$ cat config.mk
export PLATFORM = asap7
export DESIGN_NAME = pipe_hazard_ctrl
export DESIGN_NICKNAME = d
export VERILOG_FILES = /design/src/rtl/cpu_ctrl_pkg.sv /design/src/rtl/sat_counter.sv /design/src/rtl/pipe_hazard_ctrl.sv
export SDC_FILE = /design/constraint.sdc
export NUM_CORES = 1
export LEC_CHECK = 0
export ABC_AREA = 0
export BUFFER_PORTS_ARGS = -buffer_cell BUFx2_ASAP7_75t_R
export CAP_MARGIN = 40
export CORE_MARGIN = 0.75
export CORE_UTILIZATION = 44
export CORNER = BC
export DETAILED_ROUTE_END_ITERATION = 10
export PLACE_DENSITY = 0.69
export SLEW_MARGIN = 5
export SYNTH_ARGS = -nofsm -noshare
export SYNTH_HDL_FRONTEND = slang
export SYNTH_HIERARCHICAL = 1
export SYNTH_MINIMUM_KEEP_SIZE = 0
export SYNTH_SLANG_ARGS = --single-unit
$ cat constraint.sdc
# times in ps, capacitances in fF
create_clock -name clk_i -period 610 [get_ports clk_i]
set_input_delay 122 -clock clk_i [delete_from_list [all_inputs] [get_ports clk_i]]
set_output_delay 122 -clock clk_i [all_outputs]
set_load 1 [all_outputs]
$ cat src/rtl/cpu_ctrl_pkg.sv
`default_nettype none
// ============================================================================
// cpu_ctrl_pkg : shared encodings and helpers for the CPU pipeline control
// Revision     : 1.0 - initial release
// ============================================================================
package cpu_ctrl_pkg;

    localparam logic [1:0] RUN       = 2'd0;
    localparam logic [1:0] MEM_STALL = 2'd1;
    localparam logic [1:0] HALT      = 2'd2;

    // sll $0,$0,0 encodes as all zeros
    localparam logic [31:0] NOP_INSTR = 32'h0000_0000;

    // Load in EX writes a register that the instruction in ID reads; $0 never hazards
    function automatic logic load_use(
        input logic       memread,
        input logic [4:0] ex_rt,
        input logic [4:0] id_rs,
        input logic [4:0] id_rt,
        input logic       uses_rt
    );
        return memread && (ex_rt != 5'd0) &&
               ((ex_rt == id_rs) || (uses_rt && (ex_rt == id_rt)));
    endfunction

endpackage
`default_nettype wire

$ cat src/rtl/sat_counter.sv
`default_nettype none
// ============================================================================
// sat_counter : enable-driven up counter that sticks at all-ones
// Revision    : 1.0 - initial release
// ============================================================================
module sat_counter #(
    parameter int W = 32
) (
    input  logic         clk,
    input  logic         rst_n,
    input  logic         en,
    output logic [W-1:0] count
);

    always_ff @(posedge clk or negedge rst_n) begin
        if (!rst_n) begin
            count <= '0;
        end else if (en && (count != '1)) begin
            count <= count + W'(1);
        end
    end

endmodule
`default_nettype wire

$ cat src/rtl/pipe_hazard_ctrl.sv
`default_nettype none
// ============================================================================
// pipe_hazard_ctrl : 5-stage pipeline sequencer (load-use, flush, cache stall)
// Revision         : 1.0 - initial release
// ============================================================================
module pipe_hazard_ctrl
    import cpu_ctrl_pkg::*;
#(
    parameter int CNT_W   = 32,
    parameter int TIMEOUT = 1024,
    parameter int TO_W    = 11
) (
    input  logic             clk_i,
    input  logic             rst_i,
    input  logic [4:0]       ifid_rs_i,
    input  logic [4:0]       ifid_rt_i,
    input  logic             ifid_uses_rt_i,
    input  logic             idex_memread_i,
    input  logic [4:0]       idex_rt_i,
    input  logic             branch_taken_i,
    input  logic             dmem_busy_i,
    output logic             pc_write_o,
    output logic             ifid_stall_o,
    output logic             ifid_hazard_o,
    output logic             ifid_flush_o,
    output logic             idex_bubble_o,
    output logic             pipe_stall_o,
    output logic             err_o,
    output logic [CNT_W-1:0] stall_cnt_o,
    output logic [CNT_W-1:0] lu_cnt_o,
    output logic [CNT_W-1:0] flush_cnt_o
);

    localparam logic [TO_W-1:0] WD_LAST = TO_W'(TIMEOUT - 1);

    logic [1:0]      state;
    logic [1:0]      state_nxt;
    logic [TO_W-1:0] wd;
    logic [TO_W-1:0] wd_nxt;
    logic            lu;
    logic            stall_en;
    logic            lu_en;
    logic            flush_en;

    assign lu    = load_use(idex_memread_i, idex_rt_i, ifid_rs_i, ifid_rt_i, ifid_uses_rt_i);
    assign err_o = (state == HALT);

    always_comb begin
        pc_write_o    = 1'b0;
        ifid_stall_o  = 1'b0;
        ifid_hazard_o = 1'b0;
        ifid_flush_o  = 1'b0;
        idex_bubble_o = 1'b0;
        pipe_stall_o  = 1'b0;
        stall_en      = 1'b0;
        lu_en         = 1'b0;
        flush_en      = 1'b0;
        state_nxt     = state;
        wd_nxt        = wd;

        if (!rst_i) begin
            state_nxt = RUN;
        end else if (state == HALT) begin
            ifid_stall_o = 1'b1;
            pipe_stall_o = 1'b1;
        end else if (dmem_busy_i) begin
            ifid_stall_o = 1'b1;
            pipe_stall_o = 1'b1;
            stall_en     = 1'b1;
            if (state == RUN) begin
                wd_nxt    = TO_W'(1);
                state_nxt = (TIMEOUT <= 1) ? HALT : MEM_STALL;
            end else begin
                wd_nxt = wd + TO_W'(1);
                if (wd == WD_LAST) begin
                    state_nxt = HALT;
                end
            end
        end else begin
            // RUN and the MEM_STALL release cycle share the same decisions
            state_nxt = RUN;
            wd_nxt    = '0;
            if (lu) begin
                ifid_hazard_o = 1'b1;
                idex_bubble_o = 1'b1;
                lu_en         = 1'b1;
            end else if (branch_taken_i) begin
                ifid_flush_o = 1'b1;
                pc_write_o   = 1'b1;
                flush_en     = 1'b1;
            end else begin
                pc_write_o = 1'b1;
            end
        end
    end

    always_ff @(posedge clk_i or negedge rst_i) begin
        if (!rst_i) begin
            state <= RUN;
            wd    <= '0;
        end else begin
            state <= state_nxt;
            wd    <= wd_nxt;
        end
    end

    sat_counter #(.W(CNT_W)) u_stall_cnt (
        .clk   (clk_i),
        .rst_n (rst_i),
        .en    (stall_en),
        .count (stall_cnt_o)
    );

    sat_counter #(.W(CNT_W)) u_lu_cnt (
        .clk   (clk_i),
        .rst_n (rst_i),
        .en    (lu_en),
        .count (lu_cnt_o)
    );

    sat_counter #(.W(CNT_W)) u_flush_cnt (
        .clk   (clk_i),
        .rst_n (rst_i),
        .en    (flush_en),
        .count (flush_cnt_o)
    );

endmodule
`default_nettype wire

==> reports/metrics.cfg, run 1 <==
[routing]
wl_per_cell_um = 1.937
vias = 6633
drt-initial-drc-count = 235
viasPerCell = 7.012
antenna_left = 0
drc_errors = 0
drt_pass1_iterations = 4
wl_um = 1832

[clocking]
clockBufferDepth = 2
clk_latency_ps = 51
cts_buffers = 9
ctsResizeCount = 0
cts_tree = built
cts-root-buf = BUFx4
path_clk_slew_ps = 23
htree_levels = 3
postCtsSetupRepairBufs = 0
clock-sinks = 109
cts_hold_buf = 0

[synthesis]
yosys.area_share.adder = 0
synth.distinct_cells = 30
yosysTopAreaCellShare = 0.4609
synth_most_common_cell = DFFASRHQNx1
syn_inst = 618
ys_top_cells_by_count = 109 x DFFASRHQNx1, 108 x INVx1, 76 x OR4x1, 50 x XNOR2x2, 47 x OR3x1
synth_comb_area_leader = simple AND/OR/NAND/NOR gates
synth_area_leader_cell = DFFASRHQNx1
avgSynthCellArea_sq_um = 0.1451
yosys_warnings = 35
synth_compound_area_frac = 0.09026
synth_xor_area_frac = 0.1025
ys_seq_elements = 109
synthArstFlopShare = 1.000
synth.area.top_cells = DFFASRHQNx1 46%, XNOR2x2 8.9%, OR4x1 8.7%
syn_area_sq_um = 89.65
synth-seq-area-share = 0.4609
dominantRegCellSynth = DFFASRHQNx1
synthSimpleGateAreaFrac = 0.2729

[place]
dpl.hpwl_um = 1353
dpl_cell_area_sq_um = 104.7
portBuffers = 123
place_congestion = 0.5769

[layout]
n_fill_cell = 1082
area_delta_synth_final_pct = 19.29
drive_gt1_frac = 0.3005
final_area_sq_um = 106.9
antenna_cells = 0
nNetsFinal = 858

[hold_path]
hold_class = flop to flop
min_path_cells = 1

[global_routing]
grt_pass1_wl_um = 2945
grtUsageTotal = 0.09106
grt_max_degree = 111
grt_pass1_vias = 6120
overflow = 0

[floorplan]
die_h_um = 15.77
die_w_um = 15.77
num_io_pins = 124
start_util = 0.4479
rows = 52
core_sq_um = 200.2
die_area_sq_um = 248.8

[critical_path]
critPathCaptureType = output port
cp-start-kind = input port
r2r_cells = 8
crit_fanout = 3
worstPathRequired_ps = 488
crit_arrival_ps = 251
critical_path_class = input port to output port

[power]
vdd_drop_max_uv = 1421
p_comb_frac = 0.196
power.density_nw_per_um2 = 4684
swShare = 0.3278
seq_power_share = 0.478
fin_total_pwr_uw = 500.9
power.internal_uw = 336.7
clkPwrFrac = 0.327
power.switching_uw = 164.2
p_leak_nw = 57.81

[flow_run]
max_cap_viol_count = 0

[sta]
slew_headroom = 0.5745
fin_skew_ps = 4.751
clock.fmax_ghz = 2.680
period_needed_ps = 373.1
final_max_slew_viol_count = 0
tns_ps = 0
tightest_slew_ps = 136.2
finalCritPeriodShare = 0.6116
hold_viol = 0
setup_viol = 0
grt_setup_unrepaired = false
holdWs_ps = 43.39

[outcome]
status = finished, final reports clean

## through the flow
stage | setup WS (ps) | cells | utilization
finish | 236.9 | 946 | 0.5343
CTS | 236.3 | 945 | 0.5327
floorplan | 248.9 | 723 | -
global route | 232.4 | 946 | 0.5343
global placement | 220.0 | 929 | 0.5231
detailed placement | 216.9 | 929 | 0.5231
## layer usage
metal  routed length [um]  part of all wire  track usage  vias to the layer above
M1                      -                 -            -                     2465
M2                    717              0.39       0.2211                     3681
M3                    877              0.48       0.1730                      405
M4                    165             0.090      0.02522                       82
M5                     71             0.039      0.02940                        0
M6                      0                 0            0                        0
M7                      0                 0            0                        -
## registers in the layout, summed over array words and instances, names as in the netlist
signal and flops:
u_flush_cnt/count 32, u_lu_cnt/count 32, u_stall_cnt/count 32, wd 11, state 2
## cell usage in the layout, fill, tap and decap left out, types with 3 or more instances in the layout
master,Yosys,layout
OR5x1,31,31
OA22x2,3,3
OR3x1,47,47
OR4x1,76,76
INVx1,108,108
AOI22x1,7,7
AO21x1,11,11
XOR2x2,4,4
OA21x2,19,19
NOR3x1,7,7
DFFASRHQNx1,109,109
AOI21x1,21,21
TIEHIx1,4,109
XNOR2x2,50,50
BUFx4,0,9
XNOR2x1,3,3
AND3x1,8,8
OAI21x1,6,6
AND4x1,5,5
AND2x2,15,15
NOR2x1,35,35
OR2x2,15,15
AND5x1,4,4
BUFx2,16,124
## cells by family after synthesis
group	after synthesis
flops	109
compound gates	71
xor+xnor	57
simple gates	247
other cells	4
buf+inv	130
## power groups by stage
stage	clock network, mW	registers [mW]	logic (mW)
final	0.164	0.239	0.0980
after global routing	0.174	0.241	0.103
after CTS	0.166	0.239	0.0975
after detailed placement	0	0.246	0.0971
after global placement	0	0.246	0.0965
after floorplan	0	0.238	0.0696
## cell type report
type | instances | area, sq um | share of cell area
timing repair buffer | 125 | 9.433 | 0.08821
clock inverter | 3 | 0.2916 | 0.002727
multi-input combinational | 375 | 41.74 | 0.3903
sequential | 109 | 41.32 | 0.3864
inverter | 108 | 4.724 | 0.04417
clock buffer | 13 | 1.633 | 0.01527
tap | 104 | 3.033 | 0.02836
tie | 109 | 4.768 | 0.04458
## worst max-delay path, stage by stage
cell and delay, ps:
BUFx2 14, XNOR2x2 25, AND2x2 14, AND4x1 14, OAI21x1 15, AND4x1 29, BUFx2 17
## final timing paths
check                                     start                    end  slack [ps]
setup reg to reg                       state[0]     u_lu_cnt/count[26]         320
min in group asynchronous                 rst_i  u_stall_cnt/count[21]          98
setup / recovery                   idex_rt_i[1]           ifid_flush_o         237
max in group asynchronous                 rst_i      u_lu_cnt/count[7]         446
hold / removal             u_stall_cnt/count[4]   u_stall_cnt/count[4]          43
hold reg to reg            u_stall_cnt/count[4]   u_stall_cnt/count[4]          43
No activity file was read; power rests on OpenSTA's default activity.
==> inputs of run 2 (changes only) <==
==> constraint.sdc (replaced) <==
# times in ps, capacitances in fF
create_clock -name clk_i -period 390 [get_ports clk_i]
set_input_delay 78 -clock clk_i [delete_from_list [all_inputs] [get_ports clk_i]]
set_output_delay 78 -clock clk_i [all_outputs]
set_load 1 [all_outputs]
==> reports/metrics.cfg, run 2 (synthesized netlist as in run 1, its figures left out) <==
[floorplan]
die_w_um = 15.77  ; unchanged
start_util = 0.4479  ; unchanged
num_io_pins = 124  ; unchanged
die_h_um = 15.77  ; unchanged
rows = 52  ; unchanged
die_area_sq_um = 248.8  ; unchanged
core_sq_um = 200.2  ; unchanged

[routing]
vias = 6616  ; -0.26%
wl_per_cell_um = 1.936  ; about the same
drt-initial-drc-count = 185  ; -21%
viasPerCell = 6.979  ; -0.47%
wl_um = 1835  ; +0.16%
drt_pass1_iterations = 4  ; unchanged
drc_errors = 0  ; unchanged
antenna_left = 0  ; unchanged

[place]
portBuffers = 123  ; unchanged
place_congestion = 0.5786  ; +0.29%
dpl.hpwl_um = 1386  ; +2.5%

[hold_path]
min_path_cells = 1  ; unchanged
worst_hold_path.endpoint = u_stall_cnt/count[4]
min_from = u_stall_cnt/count[4]
hold_class = flop to flop

[clocking]
cts_hold_buf = 0  ; unchanged
clockBufferDepth = 2  ; unchanged
ctsResizeCount = 0  ; unchanged
path_clk_slew_ps = 25  ; +2 ps
postCtsSetupRepairBufs = 0  ; unchanged
clk_latency_ps = 52  ; about the same
cts_buffers = 9  ; unchanged
cts-root-buf = BUFx4
clock-sinks = 109  ; unchanged
cts_tree = built
htree_levels = 3  ; unchanged

[power]
power.density_nw_per_um2 = 7208  ; +54%
vdd_drop_max_uv = 2266  ; +59%
p_leak_nw = 57.72  ; -0.14%

[layout]
area_delta_synth_final_pct = 19.55
final_common_cell = BUFx2
reg.largest.list = u_flush_cnt/count (32), u_lu_cnt/count (32), u_stall_cnt/count (32)
utilization = 0.5355  ; +0.001166
nNetsFinal = 860  ; +0.23%
mostFrequentLayoutCells = 123 x BUFx2, 109 x DFFASRHQNx1, 109 x TIEHIx1, 108 x INVx1, 76 x OR4x1
antenna_cells = 0  ; unchanged
drive_gt1_frac = 0.3021  ; +0.001658
n_fill_cell = 1077  ; -0.46%

[sta]
hold_viol = 0  ; unchanged
fin_skew_ps = 4.936  ; +0.1858 ps
tightest_slew_ps = 164.4  ; +28.26 ps
tns_ps = 0  ; unchanged
setup_viol = 0  ; unchanged
clock.fmax_ghz = 3.428
period_needed_ps = 291.7
grt_setup_unrepaired = false
finalCritPeriodShare = 0.7481
final_max_slew_viol_count = 0  ; unchanged
slew_headroom = 0.4862  ; -0.08831

[critical_path]
r2r_cells = 5  ; -3
critical_path_class = flop to output port
r2r_slack_ps = 107  ; -213 ps
critPathCaptureType = output port
r2r_end = u_stall_cnt/count[3]
cp-start-kind = flop
r2r_start = u_stall_cnt/count[9]
crit_arrival_ps = 214  ; -37 ps
worstPathRequired_ps = 312  ; -176 ps
crit_fanout = 11  ; +8

[global_routing]
grtUsageTotal = 0.09110  ; about the same
grt_pass1_wl_um = 2933  ; -0.41%
overflow = 0  ; unchanged
grt_max_degree = 61  ; -45%
grt_pass1_vias = 6087  ; -0.54%

[flow_run]
max_cap_viol_count = 0  ; unchanged

[outcome]
status = finished, final reports clean

## run 2: changes by cell type in the layout (fill, tap and decap cells not counted)
cell,delta
BUFx3,+3
CKINVDCx6p67,+1
INVx5,+1
BUFx8,-1
BUFx2,-1
BUFx12,-1
CKINVDCx5p33,+1
BUFx16f,-1
## run 2: stage by stage
| stage | setup slack [ps] | hold slack (ps) | area, sq um | total power, mW | cells |
|---|---|---|---|---|---|
| 2_1_floorplan | 72.88 | 40.46 | 94.25 | 0.4810 | 723 |
| 3_3_place_gp | 59.04 | 42.20 | 105.0 | 0.5354 | 932 |
| 3_5_place_dp | 55.67 | 44.06 | 105.0 | 0.5371 | 932 |
| 4_1_cts | 93.83 | 44.59 | 107.2 | 0.7762 | 948 |
| 5_1_grt | 84.89 | 46.43 | 107.2 | 0.8002 | 948 |
| 6_report | 98.26 | 44.29 | 107.2 | 0.7726 | 948 |
## run 2: worst max path at each step
stage	slack [ps]	endpoint	depth (start not counted)	startpoint
floorplan	73	u_flush_cnt/count[29]	11	ifid_rt_i[1]
global placement	59	u_flush_cnt/count[29]	11	idex_rt_i[1]
detailed placement	56	u_flush_cnt/count[29]	11	idex_rt_i[1]
CTS	94	ifid_hazard_o	4	state[0]
global route	85	idex_bubble_o	4	state[0]
finish	98	ifid_hazard_o	4	state[0]
## run 2: worst max-delay path, cell delays in order, from the launching register on
cell         delay (ps)
DFFASRHQNx1          51
INVx1                18
OAI21x1              36
NOR3x1               32
BUFx2                22
## run 2: layer usage
layer / track usage / routed length (um)
M7: 0 / 0
M6: 0 / 0
M5: 0.03305 / 78
M4: 0.02858 / 160
M3: 0.1680 / 862
M2: 0.2213 / 734
## run 2: power by group
part           leakage [nW]  total (mW)  internal, mW  switching, mW
registers              12.2       0.376         0.336         0.0399
logic                  44.1       0.152        0.0792         0.0724
clock network          1.43       0.245        0.0873          0.158
## run 2: cell type report
type,instances,area [sq um],area share
clock inverters,6,1.064,0.009931
tie cells,109,4.768,0.04448
clock buffers,10,1.152,0.01075
repair buffers,127,9.375,0.08747
multi-input cells,375,41.74,0.3895
flip-flops and latches,109,41.32,0.3855
well taps,104,3.033,0.02830
inverters,108,4.724,0.04408
==> inputs of run 3 (changes only) <==
--- a/config.mk
+++ b/config.mk
@@ -5,7 +5,7 @@
 export SDC_FILE = /design/constraint.sdc
 export NUM_CORES = 1
 export LEC_CHECK = 0
-export ABC_AREA = 0
+export ABC_AREA = 1
 export BUFFER_PORTS_ARGS = -buffer_cell BUFx2_ASAP7_75t_R
 export CAP_MARGIN = 40
 export CORE_MARGIN = 0.75
==> constraint.sdc (replaced) <==
# times in ps, capacitances in fF
create_clock -name clk_i -period 250 [get_ports clk_i]
set_input_delay 50 -clock clk_i [delete_from_list [all_inputs] [get_ports clk_i]]
set_output_delay 50 -clock clk_i [all_outputs]
set_load 1 [all_outputs]
==> reports/metrics.cfg, run 3 <==
[routing]
wl_per_cell_um = 1.775  ; -8.3%
drc_errors = 0  ; unchanged
vias = 8741  ; +32%
wl_um = 2569  ; +40%
dr_wl_m4_um = 156  ; -2.5%
antenna_left = 0  ; unchanged
drt_pass1_iterations = 4  ; unchanged
route.m3.wl_um = 1255  ; +46%
drt-initial-drc-count = 154  ; -17%
m2_length_um = 1113  ; +52%
viasPerCell = 6.041  ; -13%

[critical_path]
cp-start-kind = flop
critical_path_class = flop to flop
cp_num_buf_inv = 5  ; +3
worst_path_max_delay_cell = DFFASRHQNx1
crit_arrival_ps = 279  ; +66 ps
worstPathRequired_ps = 288  ; -24 ps
cp_top_family = simple AND/OR/NAND/NOR gates
crit_fanout = 5  ; -6
crit_chain = INVx4, OAI21x1, NOR2x1, INVx2, NOR3x1, BUFx6f, BUFx4f, INVx6, NOR2x2, NAND2x2, NOR2x1, NAND2x2, XOR2x2
critPathCaptureType = flop
max_stage_delay_ps = 53  ; +2 ps

[floorplan]
die_w_um = 18.84  ; +19%
start_util = 0.4499  ; +0.002034
die_area_sq_um = 354.8  ; +43%
rows = 63  ; +21%
core_sq_um = 293.9  ; +47%
die_h_um = 18.84  ; +19%
num_io_pins = 124  ; unchanged

[place]
dpl_cell_area_sq_um = 155.6  ; +48%
pre_cts_ws_ps = -12.06  ; -67.74 ps
dpl.cell_count = 1425  ; +53%
place_congestion = 0.5606  ; -3.1%
dpl.hpwl_um = 2131  ; +54%
portBuffers = 123  ; unchanged

[power]
vdd_drop_max_uv = 4455  ; +97%
seq_power_share = 0.382  ; -0.104
fin_total_pwr_mw = 1.694  ; +120%
p_comb_frac = 0.373  ; +0.177
p_leak_nw = 95.60  ; +66%
swShare = 0.4022  ; +0.05247
clkPwrFrac = 0.245  ; -0.072
power.density_nw_per_um2 = 10700  ; +48%
power.internal_mw = 1.013  ; +100%
power.switching_uw = 681.2  ; +150%

[synthesis]
synthArstFlopShare = 1.000  ; unchanged
synth_most_common_cell = NOR2x1
synth.area.top_cells = DFFASRHQNx1 31%, NOR2x1 12%, NAND2x1 11%
ys_seq_elements = 109  ; unchanged
yosys_warnings = 35  ; unchanged
ys_top_cells_by_count = 182 x NOR2x1, 171 x NAND2x1, 150 x INVx1, 109 x DFFASRHQNx1, 74 x XOR2x2
yosysTopAreaCellShare = 0.3124  ; -0.1485
synth-seq-area-share = 0.3124  ; -0.1485
dominantRegCellSynth = DFFASRHQNx1
synth.distinct_cells = 35  ; +17%
syn_area_sq_um = 132.3  ; +48%
avgSynthCellArea_sq_um = 0.1317  ; -9.2%
syn_inst = 1004  ; +62%
synth_area_leader_cell = DFFASRHQNx1

[clocking]
path_clk_slew_ps = 25  ; about the same
cts_buffers = 9  ; unchanged
cts_tree = built
clock-sinks = 109  ; unchanged
clk_latency_ps = 53  ; about the same
cts-root-buf = BUFx4
htree_levels = 3  ; unchanged
clockBufferDepth = 2  ; unchanged

[global_routing]
overflow = 0  ; unchanged
grt_pass1_vias = 8448  ; +39%
grtUsageTotal = 0.08943  ; -0.001669
grt_max_degree = 57  ; -6.6%
grt_pass1_wl_um = 4151  ; +42%

[sta]
setup_viol = 0  ; unchanged
setup_slack_ps = 8.864  ; -89.39 ps
grt_setup_unrepaired = true
finalCritPeriodShare = 0.9645
clock.fmax_ghz = 4.147
slew_headroom = 0.6069  ; +0.1207
tightest_slew_ps = 125.8  ; -38.61 ps
holdWs_ps = 26.03  ; -18.26 ps
hold_viol = 0  ; unchanged
final_max_slew_viol_count = 0  ; unchanged
period_needed_ps = 241.1
tns_ps = 0  ; unchanged
fin_skew_ps = 6.130  ; +1.194 ps

[layout]
reg.largest.list = u_flush_cnt/count (32), u_lu_cnt/count (32), u_stall_cnt/count (32)
final_common_cell = NOR2x1
antenna_cells = 0  ; unchanged
final_area_sq_um = 158.3  ; +48%
drive_gt1_frac = 0.3535  ; +0.05139
area_delta_synth_final_pct = 19.68
nNetsFinal = 1337  ; +55%
utilization = 0.5385  ; +0.003017
final_cells = 1447  ; +53%
mostFrequentLayoutCells = 180 x NOR2x1, 168 x NAND2x1, 146 x INVx1, 123 x BUFx2

[hold_path]
hold_class = input port to async pin

[outcome]
status = finished, final reports clean

[flow_run]
max_cap_viol_count = 0  ; unchanged

-- run 3: logic make-up (layout without fill, tap and decap cells) --
logic type             after synthesis  after routing  synth area share
AND/OR/NAND/NOR                    548            548            0.4369
flip-flops                         109            109            0.3124
AO/OA/AOI/OAI                       92             92           0.08114
other                                4            109          0.001323
XOR/XNOR                            78             78           0.09459
buffers and inverters              173            385           0.07364
-- run 3: worst register-to-register path, delay by kind of cell, from the launching register on --
family	cells	stage delay, ps
buf+inv	5	60
compound gates	1	14
flops	1	53
simple gates	6	79
xor+xnor	1	24
-- run 3: routing by layer --
metal / track usage / up-vias / part of all wire
M7: 0 / - / 0
M6: 0 / 0 / 0
M5: 0.01626 / 0 / 0.017
M4: 0.02102 / 62 / 0.061
M3: 0.1805 / 328 / 0.49
M2: 0.2175 / 4833 / 0.43
M1: - / 3518 / -
-- run 3: layout make-up --
class / instances / area [sq um]
inverters: 159 / 7.290
clock buffers: 14 / 1.808
tie cells: 109 / 4.768
repair buffers: 210 / 17.90
multi-input cells: 718 / 81.37
fillers: 1639 / 135.7
flip-flops and latches: 109 / 41.32
well taps: 126 / 3.674
clock inverters: 2 / 0.1458
-- run 3: worst paths after layout --
path                                              end          startpoint  cells past startpoint  slack, ps
min in group clk_i                           state[1]         dmem_busy_i                      3         32
worst min-delay path             u_stall_cnt/count[6]               rst_i                      3         26
max in group asynchronous          u_lu_cnt/count[29]               rst_i                      4        141
worst min register to register     u_lu_cnt/count[31]  u_lu_cnt/count[31]                      1         42
worst max register to register  u_flush_cnt/count[13]            state[0]                     13          9
worst max-delay path            u_flush_cnt/count[13]            state[0]                     13          9
-- run 3: timing repair --
item,CTS,global route
hold buffers,0,0
resized for setup,2,3
setup buffers,5,2
pin swaps,2,2
endpoints found under the setup margin,3,6
-- run 3: power by group through the flow --
stage	registers, mW	logic [mW]	clock network (mW)
global route	0.653	0.661	0.439
detailed placement	0.664	0.631	0
CTS	0.648	0.635	0.420
global placement	0.662	0.625	0
finish	0.647	0.632	0.415
floorplan	0.665	0.460	0
